**config.mk**
```make
export PLATFORM = ihp-sg13g2
export DESIGN_NAME = strassen_sched
export DESIGN_NICKNAME = d
export VERILOG_FILES = /design/src/rtl/strassen_sched.sv
export SDC_FILE = /design/constraint.sdc
export NUM_CORES = 1
export LEC_CHECK = 0
export ABC_AREA = 1
export BUFFER_PORTS_ARGS = -buffer_cell sg13g2_buf_2
export CAP_MARGIN = 5
export CORE_MARGIN = 20
export CORE_UTILIZATION = 45
export CTS_CLUSTER_DIAMETER = 30
export DETAILED_ROUTE_END_ITERATION = 12
export PLACE_DENSITY = 0.71
export SYNTH_ARGS = -nofsm -noshare
export SYNTH_HDL_FRONTEND = slang
export SYNTH_SLANG_ARGS = --single-unit
```
**constraint.sdc**
```tcl
create_clock -name i_clk -period 1 [get_ports i_clk]
set_input_delay 0 -clock i_clk [delete_from_list [all_inputs] [get_ports i_clk]]
set_output_delay 0 -clock i_clk [all_outputs]
set_load 0.02 [all_outputs]
```
**src/rtl/strassen_sched.sv**
```systemverilog
// Microcoded sequencer for one 2x2 Strassen multiply on a shared single-ALU datapath.
// Walks a fixed 25-step program, driving ALU opcode, scratch addresses and write enable.
module strassen_sched #(
   parameter int MULT_LAT = 3,
   parameter int ADDR_W   = 5
) (
   input  logic              i_clk,
   input  logic              i_rst_n,
   input  logic              i_start,
   output logic              o_busy,
   output logic              o_done,
   output logic [2:0]        o_alu_op,
   output logic [ADDR_W-1:0] o_rd_addr_a,
   output logic [ADDR_W-1:0] o_rd_addr_b,
   output logic [ADDR_W-1:0] o_wr_addr,
   output logic              o_mem_we,
   output logic [4:0]        o_step,
   output logic [1:0]        o_state
);

   typedef enum logic [1:0] {S_IDLE = 2'd0, S_EXEC = 2'd1, S_DONE = 2'd2} state_t;

   localparam logic [2:0] OP_ADD  = 3'd0;
   localparam logic [2:0] OP_SUB  = 3'd1;
   localparam logic [2:0] OP_MULT = 3'd2;

   state_t      r_state;
   logic [4:0]  r_step;
   logic [3:0]  r_cnt;
   logic        r_busy;
   logic        r_done;

   logic [17:0] w_entry;
   logic [2:0]  w_op;
   logic        w_exec;
   logic        w_last;

   // Program entry packing: {op[2:0], a[4:0], b[4:0], dst[4:0]}.
   function automatic logic [17:0] prog_entry(input logic [4:0] s);
      case (s)
         5'd0:    prog_entry = {OP_ADD,  5'd0,  5'd3,  5'd8};
         5'd1:    prog_entry = {OP_ADD,  5'd4,  5'd7,  5'd9};
         5'd2:    prog_entry = {OP_MULT, 5'd8,  5'd9,  5'd10};
         5'd3:    prog_entry = {OP_ADD,  5'd2,  5'd3,  5'd8};
         5'd4:    prog_entry = {OP_MULT, 5'd8,  5'd4,  5'd11};
         5'd5:    prog_entry = {OP_SUB,  5'd5,  5'd7,  5'd9};
         5'd6:    prog_entry = {OP_MULT, 5'd0,  5'd9,  5'd12};
         5'd7:    prog_entry = {OP_SUB,  5'd6,  5'd4,  5'd9};
         5'd8:    prog_entry = {OP_MULT, 5'd3,  5'd9,  5'd13};
         5'd9:    prog_entry = {OP_ADD,  5'd0,  5'd1,  5'd8};
         5'd10:   prog_entry = {OP_MULT, 5'd8,  5'd7,  5'd14};
         5'd11:   prog_entry = {OP_SUB,  5'd2,  5'd0,  5'd8};
         5'd12:   prog_entry = {OP_ADD,  5'd4,  5'd5,  5'd9};
         5'd13:   prog_entry = {OP_MULT, 5'd8,  5'd9,  5'd15};
         5'd14:   prog_entry = {OP_SUB,  5'd1,  5'd3,  5'd8};
         5'd15:   prog_entry = {OP_ADD,  5'd6,  5'd7,  5'd9};
         5'd16:   prog_entry = {OP_MULT, 5'd8,  5'd9,  5'd16};
         5'd17:   prog_entry = {OP_ADD,  5'd10, 5'd13, 5'd17};
         5'd18:   prog_entry = {OP_SUB,  5'd17, 5'd14, 5'd17};
         5'd19:   prog_entry = {OP_ADD,  5'd17, 5'd16, 5'd17};
         5'd20:   prog_entry = {OP_ADD,  5'd12, 5'd14, 5'd18};
         5'd21:   prog_entry = {OP_ADD,  5'd11, 5'd13, 5'd19};
         5'd22:   prog_entry = {OP_SUB,  5'd10, 5'd11, 5'd20};
         5'd23:   prog_entry = {OP_ADD,  5'd20, 5'd12, 5'd20};
         5'd24:   prog_entry = {OP_ADD,  5'd20, 5'd15, 5'd20};
         default: prog_entry = 18'd0;
      endcase
   endfunction

   assign w_entry = prog_entry(r_step);
   assign w_op    = w_entry[17:15];
   assign w_exec  = (r_state == S_EXEC);
   // Multiplies hold their controls for MULT_LAT cycles; everything else is single-cycle.
   assign w_last  = (w_op != OP_MULT) || (r_cnt == 4'(MULT_LAT - 1));

   always_ff @(posedge i_clk or negedge i_rst_n) begin
      if (!i_rst_n) begin
         r_state <= S_IDLE;
         r_step  <= 5'd0;
         r_cnt   <= 4'd0;
         r_busy  <= 1'b0;
         r_done  <= 1'b0;
      end else begin
         case (r_state)
            S_IDLE: begin
               r_done <= 1'b0;
               if (i_start) begin
                  r_state <= S_EXEC;
                  r_busy  <= 1'b1;
                  r_step  <= 5'd0;
                  r_cnt   <= 4'd0;
               end
            end
            S_EXEC: begin
               if (w_last) begin
                  r_cnt <= 4'd0;
                  if (r_step == 5'd24) begin
                     r_state <= S_DONE;
                     r_done  <= 1'b1;
                  end else begin
                     r_step <= r_step + 5'd1;
                  end
               end else begin
                  r_cnt <= r_cnt + 4'd1;
               end
            end
            S_DONE: begin
               r_state <= S_IDLE;
               r_busy  <= 1'b0;
               r_done  <= 1'b0;
            end
            default: begin
               r_state <= S_IDLE;
               r_busy  <= 1'b0;
               r_done  <= 1'b0;
            end
         endcase
      end
   end

   assign o_busy      = r_busy;
   assign o_done      = r_done;
   assign o_step      = r_step;
   assign o_state     = r_state;
   assign o_alu_op    = w_exec ? w_op : 3'd0;
   assign o_rd_addr_a = w_exec ? ADDR_W'(w_entry[14:10]) : '0;
   assign o_rd_addr_b = w_exec ? ADDR_W'(w_entry[9:5])   : '0;
   assign o_wr_addr   = w_exec ? ADDR_W'(w_entry[4:0])   : '0;
   assign o_mem_we    = w_exec && w_last;

endmodule

```
**ihp-sg13g2_excerpts/config.mk**
```make
# Some lines of ihp-sg13g2/config.mk
# A value set with ?= is a default, which the design's own settings replace.
export DONT_USE_CELLS += \
sg13g2_lgcp_1 \
sg13g2_sighold \
sg13g2_slgcp_1 \
sg13g2_dfrbp_2
export MIN_ROUTING_LAYER    ?= Metal2
export MAX_ROUTING_LAYER    ?= Metal5
```
**ihp-sg13g2_excerpts/tech.lef**
```lef
# Some lines of ihp-sg13g2/lef/sg13g2_tech.lef
LAYER Metal2
  TYPE ROUTING ;
  DIRECTION VERTICAL ;
  PITCH 0.48 ;
  WIDTH 0.20 ;
END Metal2
LAYER Metal3
  TYPE ROUTING ;
  DIRECTION HORIZONTAL ;
  PITCH 0.42 ;
  WIDTH 0.20 ;
END Metal3
LAYER Metal4
  TYPE ROUTING ;
  DIRECTION VERTICAL ;
  PITCH 0.48 ;
  WIDTH 0.20 ;
END Metal4
LAYER Metal5
  TYPE ROUTING ;
  DIRECTION HORIZONTAL ;
  PITCH 0.42 ;
  WIDTH 0.20 ;
END Metal5
# Some lines of ihp-sg13g2/lef/sg13g2_stdcell.lef
SITE CoreSite
  CLASS CORE ;
  SIZE 0.48 BY 3.78 ;
END CoreSite
```
**ihp-sg13g2_excerpts/setRC.tcl**
```tcl
# Some lines of ihp-sg13g2/setRC.tcl
# kohm/um and pF/um, for estimates until the routed wires are extracted.
set_layer_rc -layer Metal2 -resistance 2.53519E-03 -capacitance 1.69121E-04
set_layer_rc -layer Metal3 -resistance 1.54329E-03 -capacitance 1.82832E-04
set_layer_rc -layer Metal4 -resistance 6.31424E-04 -capacitance 1.66454E-04
set_layer_rc -layer Metal5 -resistance 6.84051E-04 -capacitance 8.57431E-05
set_wire_rc -signal -resistance 2.07259E-03 -capacitance 1.73072E-04
set_wire_rc -clock -resistance 2.48603E-03 -capacitance 1.44812E-04
```
**ihp-sg13g2_excerpts/cells.lib**
```liberty
/* Excerpt of the cell library that the flow read, with its values unchanged. It holds, for a
   selection of cell families, the type with the most total area after synthesis of the first run.
   Some cells of the worst setup path after synthesis of the first run are included. Delay tables
   are given for some arcs of that path. The other tables are samples, cut to their first index
   points. Other cells, attributes and tables are omitted. */
/* ihp-sg13g2/lib/sg13g2_stdcell_typ_1p20V_25C.lib */
library (sg13g2_stdcell_typ_1p20V_25C) {
  delay_model : table_lookup;
  capacitive_load_unit (1,pf);
  leakage_power_unit : "1pW";
  time_unit : "1ns";
  voltage_unit : "1V";
  nom_temperature : 25;
  nom_voltage : 1.2;
  operating_conditions (sg13g2_stdcell_typ_1p20V_25C) {
    process : 1;
    temperature : 25;
    voltage : 1.2;
  }
  power_lut_template (POWER_7x7ds1) {
    variable_1 : input_transition_time;
    variable_2 : total_output_net_capacitance;
  }
  lu_table_template (TIMING_DELAY_7x7ds1) {
    variable_1 : input_net_transition;
    variable_2 : total_output_net_capacitance;
  }
  power_lut_template (passive_POWER_7x1ds1) {
    variable_1 : input_transition_time;
  }
  cell (sg13g2_a21oi_1) {
    area : 9.072;
    pin (Y) {
      direction : "output";
      function : "!((A1*A2)+B1)";
      timing () {
        related_pin : "A1";
        timing_sense : negative_unate;
        timing_type : combinational;
        cell_fall (TIMING_DELAY_7x7ds1) {
          index_1 ("0.0186, 0.0966, 0.174, 0.3294, 0.6408, 1.263, 2.5074");
          index_2 ("0.001, 0.0234, 0.039, 0.0648, 0.108, 0.18, 0.3");
          values ( \
            "0.0394872, 0.134277, 0.198303, 0.303911, 0.480465, 0.77393, 1.26324", \
            "0.0686326, 0.176287, 0.240891, 0.346468, 0.522885, 0.816986, 1.30587", \
            "0.0868663, 0.213236, 0.281434, 0.38842, 0.564757, 0.85844, 1.34795", \
            "0.112125, 0.271752, 0.351187, 0.467424, 0.647851, 0.941855, 1.43065", \
            "0.147382, 0.359059, 0.459309, 0.598676, 0.801644, 1.10879, 1.59943", \
            "0.194549, 0.483526, 0.615471, 0.796653, 1.04631, 1.40214, 1.92879", \
            "0.256659, 0.649864, 0.832757, 1.07519, 1.40579, 1.85542, 2.48437" \
          );
        }
      }
    }
    pin (A1) {
      direction : "input";
      capacitance : 0.00301392;
      rise_capacitance : 0.00298592;
      fall_capacitance : 0.00304192;
    }
    pin (A2) {
      direction : "input";
      capacitance : 0.00304949;
      rise_capacitance : 0.00309582;
      fall_capacitance : 0.00300316;
    }
    pin (B1) {
      direction : "input";
      capacitance : 0.00287829;
      rise_capacitance : 0.0029488;
      fall_capacitance : 0.00280779;
    }
  }
  cell (sg13g2_dfrbpq_1) {
    area : 48.9888;
    cell_leakage_power : 510.516;
    pin (Q) {
      direction : "output";
      function : "IQ";
    }
    pin (CLK) {
      direction : "input";
      capacitance : 0.00276968;
      rise_capacitance : 0.00296935;
      fall_capacitance : 0.00253673;
      internal_power () {
        rise_power (passive_POWER_7x1ds1) {
          index_1 ("0.0186, 0.0966, 0.174");
          values ( \
            "0.0110468, 0.0106605, 0.0106869" \
          );
        }
      }
    }
    pin (D) {
      direction : "input";
      capacitance : 0.00141962;
      rise_capacitance : 0.00140953;
      fall_capacitance : 0.00142972;
    }
    pin (RESET_B) {
      direction : "input";
      capacitance : 0.00508666;
      rise_capacitance : 0.00509659;
      fall_capacitance : 0.00507838;
    }
    ff (IQ,IQN) {
      clear : "RESET_B'";
      clocked_on : "CLK";
      next_state : "D";
    }
  }
  cell (sg13g2_nand2_1) {
    area : 7.2576;
    cell_leakage_power : 81.2456;
    pin (Y) {
      direction : "output";
      function : "!(A*B)";
      internal_power () {
        related_pin : "B";
        rise_power (POWER_7x7ds1) {
          index_1 ("0.0186, 0.0966");
          index_2 ("0.001, 0.0234, 0.039");
          values ( \
            "0.00191815, 0.00206323, 0.00203896", \
            "0.00176814, 0.00192937, 0.00193448" \
          );
        }
      }
    }
    pin (A) {
      direction : "input";
      capacitance : 0.00288593;
      rise_capacitance : 0.00292764;
      fall_capacitance : 0.00284422;
    }
    pin (B) {
      direction : "input";
      capacitance : 0.00297812;
      rise_capacitance : 0.00309603;
      fall_capacitance : 0.0028602;
    }
  }
  cell (sg13g2_nor2_2) {
    area : 10.8864;
    pin (Y) {
      direction : "output";
      function : "!(A+B)";
      timing () {
        related_pin : "B";
        timing_sense : negative_unate;
        timing_type : combinational;
        cell_fall (TIMING_DELAY_7x7ds1) {
          index_1 ("0.0186, 0.0966, 0.174, 0.3294, 0.6408, 1.263, 2.5074");
          index_2 ("0.001, 0.0234, 0.039, 0.0648, 0.108, 0.18, 0.3");
          values ( \
            "0.0197571, 0.0476104, 0.0650549, 0.0937577, 0.141823, 0.221673, 0.354802", \
            "0.0386333, 0.0870498, 0.10944, 0.141944, 0.191559, 0.271936, 0.405015", \
            "0.0485818, 0.112864, 0.141504, 0.180362, 0.23623, 0.320312, 0.454285", \
            "0.060578, 0.150354, 0.188545, 0.239802, 0.308881, 0.40617, 0.549165", \
            "0.0757694, 0.202549, 0.257308, 0.327136, 0.420615, 0.5438, 0.714947", \
            "0.0931214, 0.270547, 0.349765, 0.451501, 0.580804, 0.751288, 0.973879", \
            "0.108972, 0.352664, 0.46555, 0.612956, 0.803258, 1.04346, 1.35258" \
          );
        }
      }
    }
    pin (A) {
      direction : "input";
      capacitance : 0.00580332;
      rise_capacitance : 0.0057576;
      fall_capacitance : 0.00584904;
    }
    pin (B) {
      direction : "input";
      capacitance : 0.00560432;
      rise_capacitance : 0.00575112;
      fall_capacitance : 0.00545751;
    }
  }
  cell (sg13g2_o21ai_1) {
    area : 9.072;
    cell_leakage_power : 126.64;
    pin (Y) {
      direction : "output";
      function : "!((A1+A2)*B1)";
    }
    pin (A1) {
      direction : "input";
      capacitance : 0.00337155;
      rise_capacitance : 0.00346418;
      fall_capacitance : 0.00327892;
    }
    pin (A2) {
      direction : "input";
      capacitance : 0.0033406;
      rise_capacitance : 0.00352754;
      fall_capacitance : 0.00315366;
    }
    pin (B1) {
      direction : "input";
      capacitance : 0.00320963;
      rise_capacitance : 0.00329962;
      fall_capacitance : 0.00311964;
    }
  }
}
```
## The excerpt's cells in the synthesized netlist of the first run

Instances and area:

| cell type | number | total area (um2) |
|---|---|---|
| dfrbpq_1 | 13 | 636.9 |
| nand2_1 | 26 | 188.7 |
| o21ai_1 | 19 | 172.4 |
| a21oi_1 | 12 | 108.9 |
| nor2_2 | 8 | 87.1 |
| types not in the excerpt (24) | 96 | 901.8 |
| all cells | 174 | 2095.6 |

## Cell delays on the worst setup path before layout of the first run

OpenSTA, ideal clock, no wires.

| start of the path | value |
|---|---|
| kind | reg2reg |
| clock arrival at the launching flip-flop | 0.0000 ns |

Arcs:

| cell type | pins | edges | input slew (ns) | load (pF) | arc delay (ns) |
|---|---|---|---|---|---|
| dfrbpq_1 | CLK->Q | rise->rise | 0.0000 | 0.0373 | 0.2511 |
| buf_16 | A->X | rise->rise | 0.1589 | 0.0438 | 0.1221 |
| nand2_2 | A->Y | rise->fall | 0.0313 | 0.0173 | 0.0681 |
| nor2_2 | A->Y | fall->rise | 0.0858 | 0.0092 | 0.0863 |
| nor2_2 | B->Y | rise->fall | 0.0649 | 0.0083 | 0.0440 |
| nand2_2 | A->Y | fall->rise | 0.0378 | 0.0057 | 0.0324 |
| nand2_2 | A->Y | rise->fall | 0.0391 | 0.0085 | 0.0507 |
| a21oi_1 | A1->Y | fall->rise | 0.0428 | 0.0230 | 0.1863 |
| a21oi_1 | A1->Y | rise->fall | 0.2180 | 0.0085 | 0.1397 |
| nor2_1 | B->Y | fall->rise | 0.1016 | 0.0014 | 0.0618 |

| at the end point | value |
|---|---|
| arrival | 1.0426 ns |
| required time | 0.8753 ns |
| path slack | -0.1673 ns |

==> results of run 1 <==
-- layer usage --
metal / up-vias / wire (µm) / part of all wire
Metal5: - / 24 / 0.0038
Metal4: 2 / 662 / 0.10
Metal3: 92 / 2540 / 0.40
Metal2: 767 / 3110 / 0.49
Metal1: 778 / - / -
-- report_power, final --
part / internal (mW) / switching [mW] / total [mW]
clock network: 0.0634 / 0.109 / 0.172
registers: 0.958 / 0.103 / 1.06
logic: 1.58 / 2.05 / 3.63
-- worst max-delay path: cells and delay by family (launching register included) --
kind	cells	cell delay [ns]
buffers and inverters	3	0.29
DFF	1	0.24
and+or+nand+nor	9	0.51
-- final cells by class --
class                           count  area (µm²)  area share
Timing Repair Buffer              106        1020       0.322
Clock inverter                      1        5.44     0.00172
Sequential cell                    13         648       0.204
Tie cell                            1        7.26     0.00229
Clock buffer                        3        27.2     0.00859
Inverter                           24         191      0.0601
Multi-Input combinational cell    130        1270       0.401
-- what timing repair did --
action,4_1_cts,5_1_grt
resized for setup,36,27
hold buffers,0,0
setup buffers,26,15
endpoints found under the setup margin,24,26
pin swaps,11,17
-- Yosys cell counts, types with 2 or more instances --
cell | n | area (µm²)
nand3b_1 | 2 | 25.4
nor2_2 | 8 | 87.1
o21ai_1 | 19 | 172
nand4_1 | 2 | 21.8
nand2_1 | 26 | 189
nor2b_1 | 2 | 18.1
inv_4 | 3 | 32.7
a21oi_1 | 12 | 109
inv_1 | 15 | 81.6
inv_2 | 5 | 36.3
nand2b_1 | 2 | 18.1
nand3_1 | 18 | 163
dfrbpq_1 | 13 | 637
nand2_2 | 9 | 98.0
a21o_1 | 2 | 25.4
buf_2 | 2 | 18.1
nor2_1 | 21 | 152
xnor2_1 | 2 | 29.0
-- sequential cells by signal, indices dropped and copies added, names as in the netlist --
signal and cells:
o_done 1, o_busy 1, r_cnt 4, o_step 5, o_state 2
-- layout by cell type, fill, tap and decap left out, drive strengths merged --
| master | n |
|---|---|
| a21o | 2 |
| a21oi | 13 |
| buf | 109 |
| dfrbpq | 13 |
| inv | 25 |
| nand2 | 35 |
| nand2b | 2 |
| nand3 | 18 |
| nand3b | 2 |
| nand4 | 2 |
| nor2 | 29 |
| nor2b | 2 |
| nor3 | 2 |
| nor4 | 1 |
| o21ai | 19 |
| tielo | 1 |
| xnor2 | 2 |
| xor2 | 1 |
-- metrics by stage --
step / power (mW) / hold WS (ns) / setup TNS [ns] / std cells
after detailed placement: 3.79 / 0.202 / -0.0869 / 239
after CTS: 4.43 / 0.00172 / -1.88 / 266
after global routing: 5.17 / 0.00656 / -5.22 / 278
after global placement: 3.74 / 0.197 / -0.0131 / 239
after floorplan: 2.86 / 0.0970 / -0.198 / 174
final: 4.86 / 0.00779 / -3.09 / 278
-- cells by family (layout without fill, tap and decap cells) --
group                  after synthesis  count (layout)  share of synthesized area
other                                1               1                    0.00346
XOR/XNOR                             3               3                     0.0208
AND/OR/NAND/NOR                     93              93                      0.386
AO/OA/AOI/OAI                       34              34                      0.153
buffers and inverters               30             134                      0.132
flip-flops                          13              13                      0.304
-- how the worst max path moves through the flow --
| stage | slack, ns | start | cells after the start | endpoint |
|---|---|---|---|---|
| 3_3_place_gp | -0.01 | o_step[2] | 7 | o_step[3] |
| 2_1_floorplan | -0.04 | o_step[2] | 12 | o_step[4] |
| 5_1_grt | -0.25 | o_step[0] | 9 | o_rd_addr_b[2] |
| 6_report | -0.16 | o_step[0] | 12 | o_step[1] |
| 4_1_cts | -0.13 | o_state[0] | 11 | o_wr_addr[0] |
| 3_5_place_dp | -0.02 | o_step[0] | 11 | o_step[2] |
==> run_results.csv, run 1 <==
group,metric,value,unit
outcome,outcome,"complete, but fails checks",
outcome,violations,"setup timing",
logic_synthesis,syn_area,2100,µm²
floorplan,pin_count,31,
global_routing,grt_use_metal2,0.182,
worst_setup_path,r2r_cells,12,
route,drc,0,
floorplan,start_util,0.482,
worst_setup_path,critical_path_class,"reg2reg",
worst_setup_path,cp-start-kind,"flop",
global_routing,grt_max_degree,9,
logic_synthesis,synth_cells,174,
power_and_ir_drop,power.density,1530,nW/µm²
worst_setup_path,r2r_end,"o_step[1]",
placement,dpl_worst_slack,-0.0223,ns
timing,fin_skew,0.00751,ns
clock_network,htree_levels,1,
worst_setup_path,worstPathCellList,"buf_1 > nand2_2 > nor2_2 > nor2_2 > nand2_2 > nand2_2 > nand2_2 > nand3_1 > buf_4 > buf_1 > nand3_1 > nand2_1",
worst_setup_path,critical_path.slowest_cell,"dfrbpq_2",
worst_setup_path,max_stage_delay,0.24,ns
run,drv_cap,0,
worst_setup_path,cp.required,1.06,ns
hold_path,min_path_cells,3,
timing,period_share,1.16,
route,first_pass_iters,4,
hold_path,hold_end,"o_busy",
final_layout,drive_gt1_frac,0.421,
placement,placed_cell_area,2580,µm²
worst_setup_path,critical_path.max_fanout,6,
floorplan,dieHeight,108,µm
logic_synthesis,syn_nets,177,
hold_path,hp-class,"in2reg",
final_layout,fillCellCount,188,
final_layout,area_growth_syn_to_layout,51.3,%
timing,rsz0062_at_grt,"true",
clock_network,clockBufferDepth,2,
timing,report.final.hold_viol_count,0,
power_and_ir_drop,p_leak,104,nW
route,vias,1639,
global_routing,metal3_usage,0.0915,
logic_synthesis,synth_flop_cell,"dfrbpq_1",
global_routing,antenna_found_initial,0,
global_routing,grt-ovfl-total,0,
clock_network,cts_root_buffer,"buf_2",
final_layout,diodes,0,
worst_setup_path,cp_common_cell,"nand2_2",
worst_setup_path,r2r_setup_slack,-0.16,ns
final_layout,fin_area,3170,µm²
final_layout,final_core_util,0.729,
global_routing,grt-busiest-layer,"Metal2",
placement,portBuffers,29,
placement,globalplace.congestion,0.513,
timing,setup_viol,26,
final_layout,layout.nets,282,
timing,fin_ws,-0.160,ns
timing,worst_pin_slew,0.238,ns
clock_network,clkTransAtPathRegs,0.08,ns
route,routed_via_density,5.90,
worst_setup_path,r2r-start,"o_step[0]",
floorplan,die_x,108,µm
logic_synthesis,ys_seq_elements,13,
timing,max-slew-margin-rel,0.905,
timing,period_needed,1.16,ns
placement,dpl.hpwl,4.23,mm
power_and_ir_drop,ir_drop,0.0226,V
route,wl_per_cell,22.8,µm
worst_setup_path,critPathCaptureType,"flop",
timing,drv_fanout,0,
timing,slew_violations,0,
logic_synthesis,yosysSeqAreaShare,0.304,
floorplan,fp.dieArea,11700,µm²
floorplan,coreArea,4350,µm²
logic_synthesis,yosys_warnings,1,
global_routing,grt_pass1_vias,1517,
global_routing,grt.metal4_usage,0.00769,
global_routing,grt_first_pass_wirelength,9.19,mm
clock_network,clk_latency,0.18,ns
floorplan,placementRows,17,
clock_network,cts_buffers,3,
route,ant_nets,0,
floorplan,tapCellCount,0,
clock_network,cts_tree,"built",
worst_setup_path,arrival,1.22,ns
logic_synthesis,synth_cell_type_count,29,
global_routing,track_usage,0.0670,
timing,fmax,0.862,GHz
hold_path,hp-start,"i_start",
logic_synthesis,syn_area_per_cell,12.0,µm²
clock_network,clock_sinks,13,
route,dr.first_iter.drc_count,166,
route,wl,6.34,mm
Power figures use the tool's default switching activity.
==> inputs of run 2 (changes only) <==
--- a/config.mk
+++ b/config.mk
@@ -12,6 +12,7 @@
 export CORE_UTILIZATION = 45
 export CTS_CLUSTER_DIAMETER = 30
 export DETAILED_ROUTE_END_ITERATION = 12
+export GPL_TIMING_DRIVEN = 0
 export PLACE_DENSITY = 0.71
 export SYNTH_ARGS = -nofsm -noshare
 export SYNTH_HDL_FRONTEND = slang
==> run_results.csv, run 2 (same netlist as run 1, synthesis figures left out) <==
group,metric,value,unit
outcome,outcome,"complete, but fails checks",
outcome,violations,"setup timing",
worst_setup_path,max_stage_delay,0.23,ns
timing,setup_viol,27,
final_layout,diodes,0,
timing,fin_skew,0.00526,ns
power_and_ir_drop,ir_drop,0.0389,V
route,drc,0,
clock_network,clockBufferDepth,2,
placement,globalplace.congestion,0.511,
worst_setup_path,critical_path.max_fanout,8,
final_layout,area_growth_syn_to_layout,53.5,%
clock_network,clock_sinks,13,
worst_setup_path,crit_family,"simple AND/OR/NAND/NOR gates",
power_and_ir_drop,p_leak,105,nW
final_layout,final_core_util,0.740,
timing,max-slew-margin-rel,0.892,
worst_setup_path,critical_path_class,"reg2reg",
timing,fin_ws,-0.271,ns
floorplan,coreArea,4350,µm²
clock_network,clkTransAtPathRegs,0.08,ns
worst_setup_path,cp_common_cell,"nand2_2",
floorplan,pin_count,31,
timing,slew_violations,0,
timing,period_share,1.27,
power_and_ir_drop,power.density,1570,nW/µm²
floorplan,tapCellCount,0,
timing,rsz0062_at_grt,"true",
route,routed_via_density,6.14,
final_layout,fillCellCount,181,
route,vias,1659,
route,first_pass_iters,4,
timing,drv_fanout,0,
route,wl,6.81,mm
clock_network,clk_latency,0.18,ns
clock_network,cts_buffers,3,
global_routing,grt_max_degree,9,
placement,dpl.hpwl,3.78,mm
route,dr.first_iter.drc_count,132,
floorplan,placementRows,17,
clock_network,cts_root_buffer,"buf_2",
worst_setup_path,critPathCaptureType,"flop",
final_layout,layout_common_cells,"buf_1, buf_2, nand2_2, o21ai_1, nand3_1",
floorplan,start_util,0.482,
hold_path,hp-class,"in2reg",
global_routing,antenna_found_initial,0,
worst_setup_path,cp_num_buf_inv,5,
clock_network,htree_levels,1,
global_routing,grt_pass1_vias,1432,
route,wl_per_cell,25.2,µm
global_routing,track_usage,0.0654,
run,drv_cap,0,
global_routing,grt_first_pass_wirelength,8.99,mm
timing,report.final.hold_viol_count,0,
timing,hold_ws,0.0282,ns
route,ant_nets,0,
floorplan,fp.dieArea,11700,µm²
worst_setup_path,critical_path.slowest_cell,"dfrbpq_2",
final_layout,instances_no_fill,270,
placement,dp.cells,211,
worst_setup_path,cp.required,1.07,ns
clock_network,cts_hold_buf,0,
clock_network,cts_tree,"built",
final_layout,largest_register_ffs,5,
timing,fmax,0.787,GHz
floorplan,die_x,108,µm
final_layout,drive_gt1_frac,0.437,
floorplan,dieHeight,108,µm
timing,worst_pin_slew,0.272,ns
final_layout,final_common_cell,"buf_1",
final_layout,layout.nets,274,
worst_setup_path,cp-start-kind,"flop",
timing,period_needed,1.27,ns
placement,portBuffers,29,
worst_setup_path,worstPathCellList,"buf_8 > inv_8 > buf_16 > nor3_2 > nor2_2 > nand2_2 > nand2_2 > nand2_2 > nand3_1 > buf_4 > buf_1 > nand3_1 > nand2_1",
global_routing,grt-ovfl-total,0,
power_and_ir_drop,finalPower,5.06,mW
worst_setup_path,arrival,1.34,ns
## run 2: cell count changes in the layout (fill, tap and decap cells not counted), moves of 2 or more
cell	change
buf_1	-7
buf_2	-5
buf_16	+3
inv_2	+2
nand2_1	-2
nand2_2	+2
nor2_1	+2
nor2_2	-2
## run 2: cell type report
cell class	count	area (µm²)	share of cell area
buffer	5	78.0	0.0243
clock buffer	3	27.2	0.00846
clock inverter	1	5.44	0.00169
inverter	24	181	0.0564
multi-input combinational	130	1270	0.395
sequential	13	650	0.202
tie	1	7.26	0.00226
timing repair buffer	93	996	0.310
## run 2: layer usage
metal   global-route usage  share of wire  routed length, µm
Metal2               0.178           0.54               3700
Metal3              0.0921           0.38               2600
Metal4             0.00324          0.074                506
Metal5                   0              0                  0
## run 2: path summary, 6_finish.rpt
kind,endpoint,from,slack (ns),cells after the start
worst max register to register,o_step[4],o_step[3],-0.27,13
worst min-delay path,o_busy,i_start,0.03,3
worst max-delay path,o_step[4],o_step[3],-0.27,13
worst min register to register,o_busy,o_state[1],0.30,1
min in group asynchronous,o_state[0],i_rst_n,0.19,2
max in group asynchronous,r_cnt[3],i_rst_n,0.72,2
## run 2: worst register-to-register path: stages (launching register included)
cell      delay [ns]
dfrbpq_2        0.23
buf_8           0.09
inv_8           0.03
buf_16          0.07
nor3_2          0.12
nor2_2          0.08
nand2_2         0.05
nand2_2         0.07
nand2_2         0.05
nand3_1         0.08
buf_4           0.10
buf_1           0.09
nand3_1         0.05
nand2_1         0.06
## run 2: timing repair
| action | CTS | global route |
|---|---|---|
| setup endpoints to repair | 30 | 29 |
| gates resized for setup | 39 | 27 |
| pin swaps | 19 | 20 |
| setup buffers | 35 | 24 |
## run 2: stage by stage
stage / setup TNS, ns / cell area (µm²) / worst slack (ns)
2_1_floorplan: -0.198 / 2110 / -0.0357
3_3_place_gp: -0.685 / 2370 / -0.111
3_5_place_dp: -4.41 / 2430 / -0.362
4_1_cts: -2.15 / 2900 / -0.139
5_1_grt: -6.62 / 3220 / -0.333
6_report: -4.87 / 3220 / -0.271
## run 2: report_power, final
part | internal (mW) | switching, mW
clock | 0.0637 | 0.115
sequential | 0.958 | 0.0860
combinational | 1.69 | 2.15
total | 2.71 | 2.35
==> inputs of run 3 (changes only) <==
--- a/config.mk
+++ b/config.mk
@@ -8,12 +8,14 @@
 export ABC_AREA = 1
 export BUFFER_PORTS_ARGS = -buffer_cell sg13g2_buf_2
 export CAP_MARGIN = 5
+export CELL_PAD_IN_SITES_DETAIL_PLACEMENT = 0
+export CELL_PAD_IN_SITES_GLOBAL_PLACEMENT = 1
 export CORE_MARGIN = 20
-export CORE_UTILIZATION = 45
+export CORE_UTILIZATION = 37
 export CTS_CLUSTER_DIAMETER = 30
 export DETAILED_ROUTE_END_ITERATION = 12
 export GPL_TIMING_DRIVEN = 0
-export PLACE_DENSITY = 0.71
+export PLACE_DENSITY_LB_ADDON = 0.1
 export SYNTH_ARGS = -nofsm -noshare
 export SYNTH_HDL_FRONTEND = slang
 export SYNTH_SLANG_ARGS = --single-unit
==> run_results.csv, run 3 (same netlist as run 1, synthesis figures left out) <==
group,metric,value,unit
global_routing,grt_max_degree,9,
clock_network,cts_root_buffer,"buf_4",
final_layout,diodes,0,
clock_network,clk_latency,0.17,ns
floorplan,placementRows,19,
clock_network,clock_sinks,13,
final_layout,area_growth_syn_to_layout,62.4,%
global_routing,grt_pass1_vias,1544,
placement,dp.cells,211,
worst_setup_path,critical_path_class,"reg2reg",
route,vias,1639,
timing,fin_skew,0.000403,ns
route,wl_per_cell,23.8,µm
worst_setup_path,cp.required,1.06,ns
placement,globalplace.congestion,0.500,
floorplan,tapCellCount,0,
global_routing,antenna_found_initial,0,
run,drv_cap,0,
timing,max-slew-margin-rel,0.901,
timing,hold_ws,0.0580,ns
timing,fmax,0.805,GHz
final_layout,final_core_util,0.633,
global_routing,track_usage,0.0670,
final_layout,drive_gt1_frac,0.430,
timing,fin_ws,-0.242,ns
route,first_pass_iters,4,
worst_setup_path,arrival,1.30,ns
outcome,violations,"setup timing",
placement,dpl_worst_slack,-0.374,ns
power_and_ir_drop,power.density,1550,nW/µm²
floorplan,start_util,0.390,
final_layout,layout_common_cells,"buf_1, buf_2, nand2_2, o21ai_1, nand3_1",
timing,setup_viol,28,
final_layout,fillCellCount,282,
timing,period_needed,1.24,ns
outcome,outcome,"complete, but fails checks",
floorplan,coreArea,5380,µm²
clock_network,clockBufferDepth,2,
route,ant_nets,0,
worst_setup_path,critical_path.max_fanout,7,
hold_path,hp-class,"in2reg",
floorplan,fp.dieArea,13300,µm²
route,routed_via_density,5.77,
timing,slew_violations,0,
timing,report.final.hold_viol_count,0,
timing,worst_pin_slew,0.248,ns
global_routing,grt-ovfl-total,0,
final_layout,instances_no_fill,284,
worst_setup_path,critPathCaptureType,"flop",
final_layout,final_common_cell,"buf_1",
worst_setup_path,cp-start-kind,"flop",
power_and_ir_drop,ir_drop,0.0126,V
route,dr.first_iter.drc_count,175,
route,wl,6.77,mm
timing,period_share,1.24,
placement,dpl.hpwl,4.07,mm
final_layout,largest_register_ffs,5,
clock_network,cts_tree,"built",
clock_network,cts_hold_buf,0,
route,drc,0,
floorplan,dieHeight,115,µm
power_and_ir_drop,p_leak,154,nW
clock_network,clkTransAtPathRegs,0.05,ns
clock_network,cts_buffers,3,
timing,drv_fanout,0,
global_routing,grt_first_pass_wirelength,10.2,mm
timing,finalSetupTns,-4.35,ns
placement,portBuffers,29,
floorplan,die_x,115,µm
final_layout,layout.nets,288,
clock_network,htree_levels,1,
floorplan,pin_count,31,
timing,rsz0062_at_grt,"true",
[run 3: cell count changes in the layout (fill, tap and decap cells not counted), sizes merged]
cell,before,now
buf,101,115
[run 3: layout make-up]
class,count,area (µm²),area share
timing repair buffer,107,1150,0.339
clock buffer,3,43.5,0.0128
clock inverter,1,5.44,0.00160
buffer,5,78.0,0.0229
tie,1,7.26,0.00213
sequential,13,650,0.191
multi-input combinational,130,1280,0.375
inverter,24,189,0.0554
[run 3: power by group]
part / internal, mW / switching (mW) / total, mW
clock: 0.114 / 0.112 / 0.226
sequential: 0.965 / 0.105 / 1.07
combinational: 1.84 / 2.14 / 3.97
[run 3: layer usage]
metal | vias up | wire length [µm] | track usage
Metal5 | - | 31 | 0
Metal3 | 90 | 2610 | 0.0916
Metal4 | 3 | 442 | 0.00531
Metal1 | 796 | - | -
Metal2 | 750 | 3690 | 0.184
[run 3: what timing repair did]
item                       4_1_cts  5_1_grt
setup buffers                   62       15
pin swaps                       25       18
resized for setup               55       22
setup endpoints to repair       30       29
[run 3: critical path, cell delays in order, from the launching register on]
cell	delay [ns]
dfrbpq_2	0.20
buf_8	0.08
buf_16	0.07
buf_2	0.08
inv_4	0.05
nand3_1	0.12
nand2_2	0.06
nand2_2	0.06
nand2_2	0.04
nand3_1	0.08
buf_4	0.11
nand2_2	0.08
nand2_2	0.07
nand2_2	0.03
[run 3: worst paths after layout]
kind	start	endpoint	slack, ns	cells after the start
max in group asynchronous	i_rst_n	o_step[1]	0.71	2
min in group asynchronous	i_rst_n	o_state[0]	0.19	2
worst max register to register	o_step[0]	o_step[2]	-0.24	13
worst min-delay path	i_start	o_busy	0.06	3
worst min register to register	o_state[1]	o_busy	0.29	1
worst max-delay path	o_step[0]	o_step[2]	-0.24	13
[run 3: metrics by stage]
stage | total power, mW | area (µm²)
floorplan | 2.86 | 2110
global placement | 3.68 | 2370
detailed placement | 3.73 | 2430
CTS | 4.91 | 3210
global route | 5.62 | 3400
finish | 5.27 | 3400
